**src/rtl/mips_pkg.sv**
```systemverilog
// Shared pipeline constants and hazard-controller state encodings.
package mips_pkg;

    localparam int REG_IDX_W = 5;

    typedef enum logic [1:0] {
        HZ_RUN     = 2'd0,
        HZ_MULDIV  = 2'd1,
        HZ_LOCKOUT = 2'd2
    } hazardState_t;

    // A load in EX whose destination is read by the instruction in ID; $zero never conflicts.
    function automatic logic isLoadUse(
        input logic                 exMemRead,
        input logic [REG_IDX_W-1:0] exRt,
        input logic [REG_IDX_W-1:0] idRs,
        input logic [REG_IDX_W-1:0] idRt,
        input logic                 idUsesRt
    );
        return exMemRead && (exRt != '0) &&
               ((exRt == idRs) || (idUsesRt && (exRt == idRt)));
    endfunction

endpackage

```
**src/rtl/sat_counter16.sv**
```systemverilog
// 16-bit event counter that sticks at all-ones instead of wrapping.
module sat_counter16 (
    input  logic        clk,
    input  logic        clrN,
    input  logic        en,
    output logic [15:0] count
);

    always_ff @(posedge clk or negedge clrN) begin
        if (!clrN) begin
            count <= '0;
        end else if (en && (count != 16'hFFFF)) begin
            count <= count + 16'd1;
        end
    end

endmodule

```
**src/rtl/pipeline_hazard_ctrl.sv**
```systemverilog
// Five-stage pipeline hazard controller: load-use stall, taken-branch flush, optional mul/div hold.
// Optional mul/div occupancy support is built when HAZARD_MULDIV_EN is defined.
//
// state   | meaning
// RUN     | normal issue; load-use hazards stall PC and IF/ID for one cycle
// MULDIV  | multi-cycle mul/div occupying EX; front end frozen, EX/MEM fed bubbles
// LOCKOUT | cycle after a taken branch; hazard operands belong to flushed work
module pipeline_hazard_ctrl
    import mips_pkg::*;
#(
    parameter int unsigned MULDIV_CYCLES = 4
) (
    input  logic                 clk,
    input  logic                 rst,
    input  logic [REG_IDX_W-1:0] id_rs,
    input  logic [REG_IDX_W-1:0] id_rt,
    input  logic                 id_uses_rt,
    input  logic                 ex_memread,
    input  logic [REG_IDX_W-1:0] ex_rt,
    input  logic                 mem_branch_taken,
`ifdef HAZARD_MULDIV_EN
    input  logic                 ex_muldiv_start,
`endif
    output logic                 pc_write,
    output logic                 ifid_write,
    output logic                 idex_write,
    output logic                 ifid_flush,
    output logic                 idex_bubble,
    output logic                 exmem_flush,
    output logic [1:0]           state,
    output logic [15:0]          stall_cnt,
    output logic [15:0]          flush_cnt
);

    if ((MULDIV_CYCLES < 2) || (MULDIV_CYCLES > 15)) begin : gBadMuldivCycles
        $error("MULDIV_CYCLES must lie in 2..15");
    end

    hazardState_t stateQ;
    logic         loadUse;

`ifdef HAZARD_MULDIV_EN
    localparam logic [3:0] MULDIV_LOAD = 4'(MULDIV_CYCLES - 1);
    logic [3:0] muldivCnt;
`endif

    assign loadUse = isLoadUse(ex_memread, ex_rt, id_rs, id_rt, id_uses_rt) &&
                     (stateQ == HZ_RUN);
    assign state   = stateQ;

    // Outputs are forced to their idle values while reset is held.
    always_comb begin
        pc_write    = 1'b1;
        ifid_write  = 1'b1;
        idex_write  = 1'b1;
        ifid_flush  = 1'b0;
        idex_bubble = 1'b0;
        exmem_flush = 1'b0;
        if (rst) begin
            if (mem_branch_taken) begin
                ifid_flush  = 1'b1;
                idex_bubble = 1'b1;
                exmem_flush = 1'b1;
            end else if (stateQ == HZ_MULDIV) begin
                pc_write    = 1'b0;
                ifid_write  = 1'b0;
                idex_write  = 1'b0;
                exmem_flush = 1'b1;
            end else if (loadUse) begin
                pc_write    = 1'b0;
                ifid_write  = 1'b0;
                idex_bubble = 1'b1;
            end
        end
    end

    always_ff @(posedge clk or negedge rst) begin
        if (!rst) begin
            stateQ <= HZ_RUN;
`ifdef HAZARD_MULDIV_EN
            muldivCnt <= '0;
`endif
        end else if (mem_branch_taken) begin
            stateQ <= HZ_LOCKOUT;
`ifdef HAZARD_MULDIV_EN
            muldivCnt <= '0;
`endif
        end else begin
            case (stateQ)
                HZ_RUN: begin
`ifdef HAZARD_MULDIV_EN
                    if (ex_muldiv_start) begin
                        stateQ    <= HZ_MULDIV;
                        muldivCnt <= MULDIV_LOAD;
                    end
`endif
                end
`ifdef HAZARD_MULDIV_EN
                HZ_MULDIV: begin
                    if (muldivCnt == 4'd0) begin
                        stateQ <= HZ_RUN;
                    end else begin
                        muldivCnt <= muldivCnt - 4'd1;
                    end
                end
`endif
                HZ_LOCKOUT: stateQ <= HZ_RUN;
                default:    stateQ <= HZ_RUN;
            endcase
        end
    end

    sat_counter16 uStallCnt (
        .clk   (clk),
        .clrN  (rst),
        .en    (!pc_write),
        .count (stall_cnt)
    );

    sat_counter16 uFlushCnt (
        .clk   (clk),
        .clrN  (rst),
        .en    (ifid_flush),
        .count (flush_cnt)
    );

endmodule

```
**config.mk**
```make
export PLATFORM = ihp-sg13g2
export DESIGN_NAME = pipeline_hazard_ctrl
export DESIGN_NICKNAME = d
export VERILOG_FILES = /design/src/rtl/mips_pkg.sv /design/src/rtl/sat_counter16.sv /design/src/rtl/pipeline_hazard_ctrl.sv
export SDC_FILE = /design/constraint.sdc
export NUM_CORES = 1
export LEC_CHECK = 0
export BUFFER_PORTS_ARGS = -buffer_cell sg13g2_buf_2
export CORE_ASPECT_RATIO = 1.5
export CORE_UTILIZATION = 36
export DETAILED_ROUTE_END_ITERATION = 10
export PLACE_DENSITY = 0.6
export SYNTH_ARGS = -nofsm -noshare
export SYNTH_HDL_FRONTEND = slang
export SYNTH_SLANG_ARGS = --single-unit
```
**constraint.sdc**
```tcl
create_clock -name clk -period 2 [get_ports clk]
set_input_delay 0.4 -clock clk [delete_from_list [all_inputs] [get_ports clk]]
set_output_delay 0.4 -clock clk [all_outputs]
set_load 0.02 [all_outputs]
```
==> impl_metrics.env, run 1 <==
export IMPL_run_status="complete, no violations"
export IMPL_share_clk_of_total_power_pct=21.6
export IMPL_vias_per_cell=5.53
export IMPL_die_area_sq_mm=0.0166
export IMPL_total_half_perimeter_wirelength_after_legalization_and_detailed_placement_um=4800
export IMPL_clock_tree_from_tritoncts="built"
export IMPL_cts_reportedPaths_clkPinSlew_ns=0.04
export IMPL_critPathCaptureType="primary output"
export IMPL_metal3RoutedLength_um=2510
export IMPL_worstPathCellList="buf_2, xor2_1, nor4_1, a22oi_1, o21ai_1, and2_1, buf_2"
export IMPL_ff2ff_setup_slack_ns=0.66
export IMPL_metal2Wirelength_um=3410
export IMPL_leakage_uw=0.295
export IMPL_hold_viol_final=0
export IMPL_crit_family="simple AND/OR/NAND/NOR gates"
export IMPL_synth_cell_area_sq_mm=0.00315
export IMPL_ctsResizeCount=0
export IMPL_setup_viol=0
export IMPL_antenna_found_initial=0
export IMPL_detailroute_via_count=1388
export IMPL_grt_usage_pct=5.25
export IMPL_cts_buffers=9
export IMPL_largest_net_degree_at_the_start_of_global_routing=9
export IMPL_grt_setup_unrepaired="false"
export IMPL_totalNegativeSetupSlack_ns=0
export IMPL_critical_path_n_buffers_inverters=2
export IMPL_layout_drive_gt1_share_pct=27.1
export IMPL_postCtsSetupBuffers=0
export IMPL_final_min_period_over_clock_period_pct=80.9
export IMPL_dr_first_iter_drc_count=91
export IMPL_postRouteWirelength_um=5970
export IMPL_core_rowCount=29
export IMPL_final_antenna_net_count=0
export IMPL_timing_hold_worst_path_depth=1
export IMPL_r2r_start="uFlushCnt.count[9]"
export IMPL_die_width_um=111
export IMPL_critical_path_max_stage_delay_ns=0.19
export IMPL_synthesis_instances=179
export IMPL_clockBufferDepth=2
export IMPL_whs_endpoint="state[1]"
export IMPL_postSynth_topFlopCell="sg13g2_dfrbpq_1"
export IMPL_drt_drc_violations_left=0
export IMPL_worstMarginPinSlew_ns=0.307
export IMPL_p_comb_share_pct=13.0
export IMPL_worstPathArrival_ns=1.22
export IMPL_worstPathRequired_ns=1.60
export IMPL_timing_hold_ws_ns=0.283
export IMPL_max_clock_freq_ghz=0.618
export IMPL_coreArea_sq_mm=0.00831
export IMPL_path_common_cell="sg13g2_buf_2"
export IMPL_maxSlewHeadroom_pct=87.8
export IMPL_tapCellCount=0
export IMPL_path_max_fanout=3
export IMPL_ir_drop_mv=5.13
export IMPL_worstSkewPairLatency_ns=0.22
export IMPL_netlist_cell_type_count=29
export IMPL_ctsRootBufferMaster="sg13g2_buf_4"
export IMPL_synth_ff_latch_count=33
export IMPL_fillerInstances=523
export IMPL_post_cts_hold_buffer_count=0
export IMPL_maxCapViolCount=0
export IMPL_grt_first_pass_wirelength_um=9190
export IMPL_worst_hold_startpoint="mem_branch_taken"
export IMPL_critPathKind="input port to primary output"
export IMPL_yosysWarningCount=1
export IMPL_area_growth_pct=21.2
export IMPL_number_of_global_route_vias_before_repair=1450
export IMPL_place_port_buffers=57
export IMPL_drt_pass1_iter_count=4
export IMPL_pin_count=60
export IMPL_worst_r2r_cell_count=5
export IMPL_cpMaxStageDelayCell="sg13g2_nor4_1"
export IMPL_metal4WireLength_um=55
export IMPL_cts_sink_count=33
export IMPL_htree_num_levels=3
export IMPL_hp_class="input port to flip-flop"
export IMPL_globalRoute_totalOverflow=0
export IMPL_gp_congestion=0.474
export IMPL_detail_route_wl_per_cell_um=23.8
export IMPL_pins_over_their_fanout_limit=0
export IMPL_p_sw_uw=326
export IMPL_slew_viol_final=0
export IMPL_antenna_diode_count=0
export IMPL_ys_seq_area_share_pct=51.4
export IMPL_initial_core_util_pct=37.8
export IMPL_power_switching_fraction_pct=20.9
export IMPL_skew_ns=0.00361
export IMPL_rr_endpoint="uFlushCnt.count[2]"
export IMPL_fin_crit_ns=1.62
export IMPL_die_height_um=149
export IMPL_power_internal_uw=1230
export IMPL_syn_area_per_cell_sq_um=17.6
export IMPL_startpoint_type="input port"
export IMPL_power_sequential_fraction_pct=65.4
export IMPL_placed_cells_incl_taps=235
export IMPL_synth_net_count=199
export IMPL_nets=266
export IMPL_final_cell_count_no_fill=251
export IMPL_p_per_area_mw_per_mm2=409
power by group through the flow:
stage / clock [uW] / combinational [uW] / sequential [uW]
after floorplan: 0 / 74.7 / 1060
after global placement: 0 / 205 / 1030
after detailed placement: 0 / 207 / 1030
after CTS: 347 / 207 / 1020
after global routing: 380 / 223 / 1030
final: 337 / 202 / 1020
worst reg2reg max path, stage by stage, from the launching register on:
cell	delay [ns]
sg13g2_dfrbpq_1	0.23
sg13g2_nand4_1	0.22
sg13g2_nor4_2	0.20
sg13g2_nand4_1	0.33
sg13g2_nand4_1	0.14
sg13g2_xnor2_1	0.10
metrics by stage:
stage | area (sq um) | setup WS [ns] | power, uW | util (%)
5_1_grt | 3810 | 0.317 | 1640 | 45.9
2_1_floorplan | 3150 | 0.422 | 1130 | -
4_1_cts | 3810 | 0.367 | 1580 | 45.9
6_report | 3810 | 0.383 | 1560 | 45.9
3_5_place_dp | 3640 | 0.307 | 1240 | 43.8
3_3_place_gp | 3640 | 0.337 | 1230 | 43.8
cells in the final DEF (no fill, tap or decap), drive strengths merged:
| master | synthesis | routed |
|---|---|---|
| nor2 | 9 | 9 |
| tielo | 1 | 1 |
| and4 | 2 | 2 |
| inv | 13 | 20 |
| nor3 | 10 | 10 |
| a22oi | 2 | 2 |
| nand4 | 12 | 12 |
| mux2 | 2 | 2 |
| tiehi | 1 | 1 |
| nand3 | 6 | 6 |
| o21ai | 3 | 3 |
| nor4 | 11 | 11 |
| and2 | 5 | 5 |
| or3 | 2 | 2 |
| buf | 9 | 74 |
| a21o | 1 | 1 |
| a21oi | 2 | 2 |
| or2 | 1 | 1 |
| nor2b | 1 | 1 |
| dfrbpq | 33 | 33 |
| xor2 | 19 | 19 |
| nand2b | 1 | 1 |
| or4 | 2 | 2 |
| nand2 | 15 | 15 |
| xnor2 | 16 | 16 |
final cells by class:
class	instances	area, sq um	share of cell area [%]
multi-input cells	122	1370	35.8
inverters	13	70.8	1.86
repair buffers	65	575	15.1
tie cells	2	14.5	0.381
flip-flops and latches	33	1620	42.4
clock buffers	9	131	3.43
clock inverters	7	38.1	1.00
Yosys cell counts (2+ instances only):
cell type,n,area (sq um)
sg13g2_dfrbpq_1,33,1620
sg13g2_xor2_1,19,276
sg13g2_xnor2_1,16,232
sg13g2_nand2_1,15,109
sg13g2_inv_1,13,70.8
sg13g2_nand4_1,12,131
sg13g2_nor3_1,10,90.7
sg13g2_nor4_1,10,109
sg13g2_nor2_1,9,65.3
sg13g2_nand3_1,6,54.4
sg13g2_and2_1,5,45.4
sg13g2_buf_1,5,36.3
sg13g2_buf_2,3,27.2
sg13g2_o21ai_1,3,27.2
sg13g2_a22oi_1,2,21.7
sg13g2_and4_1,2,29.0
sg13g2_mux2_1,2,36.3
sg13g2_or3_1,2,25.4
sg13g2_or4_1,2,29.0
worst max path at each step:
stage,from,to,slack (ns),depth (start not counted)
after detailed placement,ex_rt[0],uStallCnt.count[3],0.31,8
after global placement,ex_rt[0],uStallCnt.count[3],0.34,8
after global routing,ex_rt[0],idex_bubble,0.32,7
after CTS,ex_rt[0],ifid_write,0.37,6
final,ex_rt[0],idex_bubble,0.38,7
after floorplan,ex_rt[0],pc_write,0.42,6
state kept, by name, summed over array words and instances, names as in the netlist:
name and flops:
state 1, uFlushCnt.count 16, uStallCnt.count 16
metal layers:
layer | GRT usage [%] | part of all wire [%] | up-vias
Metal3 | 7.56 | 42 | 11
Metal2 | 14.3 | 57 | 606
Metal5 | 0 | 0 | -
Metal1 | - | - | 771
Metal4 | 0 | 0.92 | 0
cell families (layout without fill, tap and decap cells):
kind of cell	count (synthesis)	after routing	share of synthesized area, %
other cells	2	2	0.461
compound gates	8	8	2.71
simple gates	77	77	23.4
buf+inv	22	94	4.73
xor+xnor	35	35	16.1
flops	33	33	51.4
mux	2	2	1.15
Note: power is estimated with default switching activity, not from simulation.
==> run 2: changes to the inputs <==
clock period = 1.6 ns   (was 2 ns; I/O delays follow)
==> run 2 against run 1 <==
Compared with the run above:
- final cell count unchanged
- critical path type unchanged
- die area unchanged
- critical endpoint unchanged
- routed wire length down 2.2%
==> impl_metrics.env, run 2 (synthesis results as in run 1) <==
export IMPL_area_sequential_sq_mm=0.00162
export IMPL_detail_route_wl_per_cell_um=23.3
export IMPL_detailroute_via_count=1381
export IMPL_setup_viol=0
export IMPL_cp_endpoint="idex_bubble"
export IMPL_ff2ff_setup_slack_ns=0.28
export IMPL_ctsResizeCount=0
export IMPL_critPathCaptureType="primary output"
export IMPL_worstMarginPinSlew_ns=0.284
export IMPL_timing_hold_ws_ns=0.205
export IMPL_area_growth_pct=21.8
export IMPL_minimum_setup_slack_in_the_final_design_ns=0.154
export IMPL_gp_congestion=0.475
export IMPL_worst_r2r_cell_count=5
export IMPL_die_area_sq_mm=0.0166
export IMPL_coreArea_sq_mm=0.00831
export IMPL_largest_net_degree_at_the_start_of_global_routing=9
export IMPL_ctsRootBufferMaster="sg13g2_buf_4"
export IMPL_worstSkewPairLatency_ns=0.22
export IMPL_clock_tree_from_tritoncts="built"
export IMPL_pin_count=60
export IMPL_worst_hold_startpoint="mem_branch_taken"
export IMPL_clockBufferDepth=2
export IMPL_layout_cells_most_common_list="sg13g2_buf_2, sg13g2_dfrbpq_1, sg13g2_inv_1, sg13g2_xor2_1, sg13g2_xnor2_1"
export IMPL_multi_input_gate_area_sq_mm=0.00137
export IMPL_slew_viol_final=0
export IMPL_die_width_um=111
export IMPL_number_of_global_route_vias_before_repair=1451
export IMPL_post_cts_hold_buffer_count=0
export IMPL_grt_setup_unrepaired="false"
export IMPL_path_max_fanout=3
export IMPL_worstPathRequired_ns=1.28
export IMPL_grt_usage_pct=5.11
export IMPL_core_rowCount=29
export IMPL_maxCapViolCount=0
export IMPL_nets=266
export IMPL_startpoint_type="input port"
export IMPL_ir_drop_mv=2.52
export IMPL_cts_sink_count=33
export IMPL_setup_worst_path_start="ex_rt[0]"
export IMPL_cts_buffers=9
export IMPL_initial_core_util_pct=37.8
export IMPL_skew_ns=0.00520
export IMPL_utilization_pct=46.1
export IMPL_pre_cts_ws_ns=0.0782
export IMPL_layout_drive_gt1_share_pct=28.3
export IMPL_critPathKind="input port to primary output"
export IMPL_worstPathArrival_ns=1.13
export IMPL_tapCellCount=0
export IMPL_die_height_um=149
export IMPL_final_min_period_over_clock_period_pct=90.4
export IMPL_place_port_buffers=57
export IMPL_dr_first_iter_drc_count=71
export IMPL_placed_cell_area_sq_mm=0.00366
export IMPL_maxSlewHeadroom_pct=88.7
export IMPL_postCtsSetupBuffers=0
export IMPL_pins_over_their_fanout_limit=0
export IMPL_run_status="complete, no violations"
export IMPL_grt_first_pass_wirelength_um=9070
export IMPL_final_cell_area_sq_mm=0.00383
export IMPL_drt_drc_violations_left=0
export IMPL_vias_per_cell=5.50
export IMPL_cts_reportedPaths_clkPinSlew_ns=0.04
export IMPL_totalNegativeSetupSlack_ns=0
export IMPL_total_half_perimeter_wirelength_after_legalization_and_detailed_placement_um=4780
export IMPL_globalRoute_totalOverflow=0
export IMPL_htree_num_levels=3
export IMPL_p_per_area_mw_per_mm2=508
export IMPL_drt_pass1_iter_count=4
export IMPL_max_clock_freq_ghz=0.692
export IMPL_rr_endpoint="uFlushCnt.count[2]"
export IMPL_antenna_diode_count=0
export IMPL_fillerInstances=510
export IMPL_layout_commonest_cell="sg13g2_buf_2"
export IMPL_antenna_found_initial=0
export IMPL_final_antenna_net_count=0
export IMPL_hold_viol_final=0
export IMPL_fin_crit_ns=1.45
export IMPL_hp_class="input port to flip-flop"
export IMPL_r2r_start="uFlushCnt.count[9]"
export IMPL_postRouteWirelength_um=5840
export IMPL_leakage_uw=0.295
==> run 2: layer usage <==
metal,GRT usage (%),vias to the layer above,routed length (um)
Metal5,0,-,0
Metal4,0,0,37
Metal3,7.11,10,2440
Metal2,14.3,602,3360
Metal1,-,769,-
==> run 2: cell type report <==
type / count / area share [%]
Clock inverter: 7 / 0.994
Inverter: 13 / 1.85
Timing Repair Buffer: 65 / 15.5
Sequential cell: 33 / 42.2
Clock buffer: 9 / 3.41
Multi-Input combinational cell: 122 / 35.7
Tie cell: 2 / 0.379
==> run 2: worst max-delay path, cell delays in order <==
cell and delay, ns:
sg13g2_buf_2 0.07, sg13g2_xor2_1 0.11, sg13g2_nor4_1 0.18, sg13g2_a22oi_1 0.13, sg13g2_o21ai_1 0.11, sg13g2_and2_1 0.11, sg13g2_buf_2 0.10
==> run 2: per-stage QoR <==
stage	std cells	power, uW
after global routing	251	2030
after detailed placement	235	1550
after CTS	251	1970
final	251	1950
after floorplan	179	1420
after global placement	235	1540
==> run 2: how the worst min path moves through the flow <==
stage / endpoint / cells past startpoint / slack, ns
6_report: state[1] / 1 / 0.21
5_1_grt: state[1] / 1 / 0.19
4_1_cts: state[1] / 1 / 0.20
3_5_place_dp: uFlushCnt.count[2] / 1 / 0.28
3_3_place_gp: uFlushCnt.count[2] / 1 / 0.28
2_1_floorplan: uFlushCnt.count[13] / 1 / 0.33
==> run 2: where the power goes <==
part / total, uW / internal [uW] / switching [uW]
sequential: 1270 / 1210 / 62.9
combinational: 254 / 113 / 141
clock: 421 / 219 / 202
total: 1950 / 1540 / 406
==> run 3: changes to the inputs <==
MAX_ROUTING_LAYER = Metal4   (was not set)
RECOVER_POWER = 25   (was not set)
==> run 3 against run 2 <==
Compared with the run above:
- critical path depth stayed put
- global-route usage rose by 2.1 points
- combinational power about the same
- critical endpoint unchanged
- largest power group unchanged
==> impl_metrics.env, run 3 (synthesis results as in run 1) <==
export IMPL_grt_setup_unrepaired="false"
export IMPL_metal4WireLength_um=123
export IMPL_worstMarginPinSlew_ns=0.281
export IMPL_fillerInstances=512
export IMPL_worstSkewPairLatency_ns=0.22
export IMPL_rr_endpoint="uFlushCnt.count[2]"
export IMPL_critPathKind="input port to primary output"
export IMPL_r2r_start="uFlushCnt.count[9]"
export IMPL_die_area_sq_mm=0.0166
export IMPL_hold_viol_final=0
export IMPL_path_common_cell="sg13g2_buf_2"
export IMPL_critical_path_max_stage_delay_ns=0.18
export IMPL_detail_route_wl_per_cell_um=23.3
export IMPL_ctsRootBufferMaster="sg13g2_buf_4"
export IMPL_slew_viol_final=0
export IMPL_pins_over_their_fanout_limit=0
export IMPL_totalNegativeSetupSlack_ns=0
export IMPL_clock_tree_from_tritoncts="built"
export IMPL_final_antenna_net_count=0
export IMPL_ir_drop_mv=2.52
export IMPL_grt_first_pass_wirelength_um=9090
export IMPL_hp_class="input port to flip-flop"
export IMPL_dr_first_iter_drc_count=79
export IMPL_ctsResizeCount=0
export IMPL_tapCellCount=0
export IMPL_p_per_area_mw_per_mm2=508
export IMPL_maxCapViolCount=0
export IMPL_total_half_perimeter_wirelength_after_legalization_and_detailed_placement_um=4780
export IMPL_worst_hold_startpoint="mem_branch_taken"
export IMPL_place_port_buffers=57
export IMPL_leakage_uw=0.295
export IMPL_pin_count=60
export IMPL_area_sequential_sq_mm=0.00162
export IMPL_layout_drive_gt1_share_pct=27.5
export IMPL_post_cts_hold_buffer_count=0
export IMPL_minimum_setup_slack_in_the_final_design_ns=0.150
export IMPL_startpoint_type="input port"
export IMPL_core_rowCount=29
export IMPL_ff2ff_setup_slack_ns=0.27
export IMPL_layout_cells_most_common_list="sg13g2_buf_2, sg13g2_dfrbpq_1, sg13g2_inv_1, sg13g2_xor2_1, sg13g2_xnor2_1"
export IMPL_largest_net_degree_at_the_start_of_global_routing=9
export IMPL_die_height_um=149
export IMPL_worstPathArrival_ns=1.13
export IMPL_cts_sink_count=33
export IMPL_pre_cts_ws_ns=0.0782
export IMPL_nets=266
export IMPL_antenna_diode_count=0
export IMPL_drt_pass1_iter_count=4
export IMPL_antenna_found_initial=0
export IMPL_postRouteWirelength_um=5840
export IMPL_path_max_fanout=3
export IMPL_clockBufferDepth=2
export IMPL_metal2Wirelength_um=3260
export IMPL_critPathCaptureType="primary output"
export IMPL_vias_per_cell=5.55
export IMPL_postCtsSetupBuffers=0
export IMPL_whs_endpoint="state[1]"
export IMPL_final_min_period_over_clock_period_pct=90.6
export IMPL_grt_usage_pct=7.16
export IMPL_timing_hold_worst_path_depth=1
export IMPL_worstPathRequired_ns=1.28
export IMPL_area_growth_pct=21.7
export IMPL_initial_core_util_pct=37.8
export IMPL_coreArea_sq_mm=0.00831
export IMPL_htree_num_levels=3
export IMPL_maxSlewHeadroom_pct=88.8
export IMPL_detailroute_via_count=1392
export IMPL_gp_congestion=0.588
export IMPL_cpMaxStageDelayCell="sg13g2_nor4_1"
export IMPL_worst_r2r_cell_count=5
export IMPL_drt_drc_violations_left=0
export IMPL_run_status="complete, no violations"
export IMPL_worstPathCellList="buf_2, xor2_1, nor4_1, a22oi_1, o21ai_1, and2_1, buf_2"
export IMPL_layout_commonest_cell="sg13g2_buf_2"
export IMPL_setup_viol=0
export IMPL_max_clock_freq_ghz=0.690
export IMPL_die_width_um=111
export IMPL_multi_input_gate_area_sq_mm=0.00137
export IMPL_cts_reportedPaths_clkPinSlew_ns=0.04
export IMPL_number_of_global_route_vias_before_repair=1460
export IMPL_skew_ns=0.00536
export IMPL_metal3RoutedLength_um=2460
export IMPL_globalRoute_totalOverflow=0
export IMPL_fin_crit_ns=1.45
export IMPL_cts_buffers=9
[run 3: cell count changes in the layout (fill, tap and decap cells not counted)]
cell / change
sg13g2_buf_2: -2
sg13g2_buf_1: +2
[run 3: worst max path at each step]
stage,start,end,cells past startpoint
2_1_floorplan,ex_rt[0],pc_write,6
3_3_place_gp,ex_rt[0],uStallCnt.count[3],8
3_5_place_dp,ex_rt[0],uStallCnt.count[3],8
4_1_cts,ex_rt[0],ifid_write,6
5_1_grt,ex_rt[0],idex_bubble,7
6_report,ex_rt[0],idex_bubble,7
[run 3: layer usage]
layer / GRT usage, % / share of wire [%] / vias to the layer above
Metal1: - / - / 769
Metal2: 14.4 / 56 / 604
Metal3: 7.11 / 42 / 19
Metal4: 0 / 2.1 / 0
Metal5: - / 0 / -
[run 3: worst max-delay path, delay by kind of cell]
kind | cells | cell delay (ns)
AO/OA/AOI/OAI | 2 | 0.24
XOR/XNOR | 1 | 0.11
buffers and inverters | 2 | 0.17
AND/OR/NAND/NOR | 2 | 0.29
[run 3: power breakdown]
group	total [uW]	internal [uW]	switching, uW
sequential	1270	1210	63.0
clock	419	219	200
combinational	254	112	141
[run 3: through the flow]
stage / utilization [%] / instance area (sq um) / hold WS (ns) / instances / total power [uW]
after global placement: 44.1 / 3660 / 0.282 / 235 / 1540
after detailed placement: 44.1 / 3660 / 0.282 / 235 / 1550
after floorplan: - / 3150 / 0.329 / 179 / 1420
after global routing: 46.0 / 3830 / 0.204 / 251 / 2030
after CTS: 46.1 / 3830 / 0.202 / 251 / 1970
final: 46.0 / 3830 / 0.217 / 251 / 1940
[run 3: area by class of cell]
type,count,share of cell area [%]
clock buffer,9,3.41
clock inverter,7,0.995
inverter,13,1.85
multi-input combinational,122,35.7
sequential,33,42.2
tie,2,0.379
timing repair buffer,65,15.5
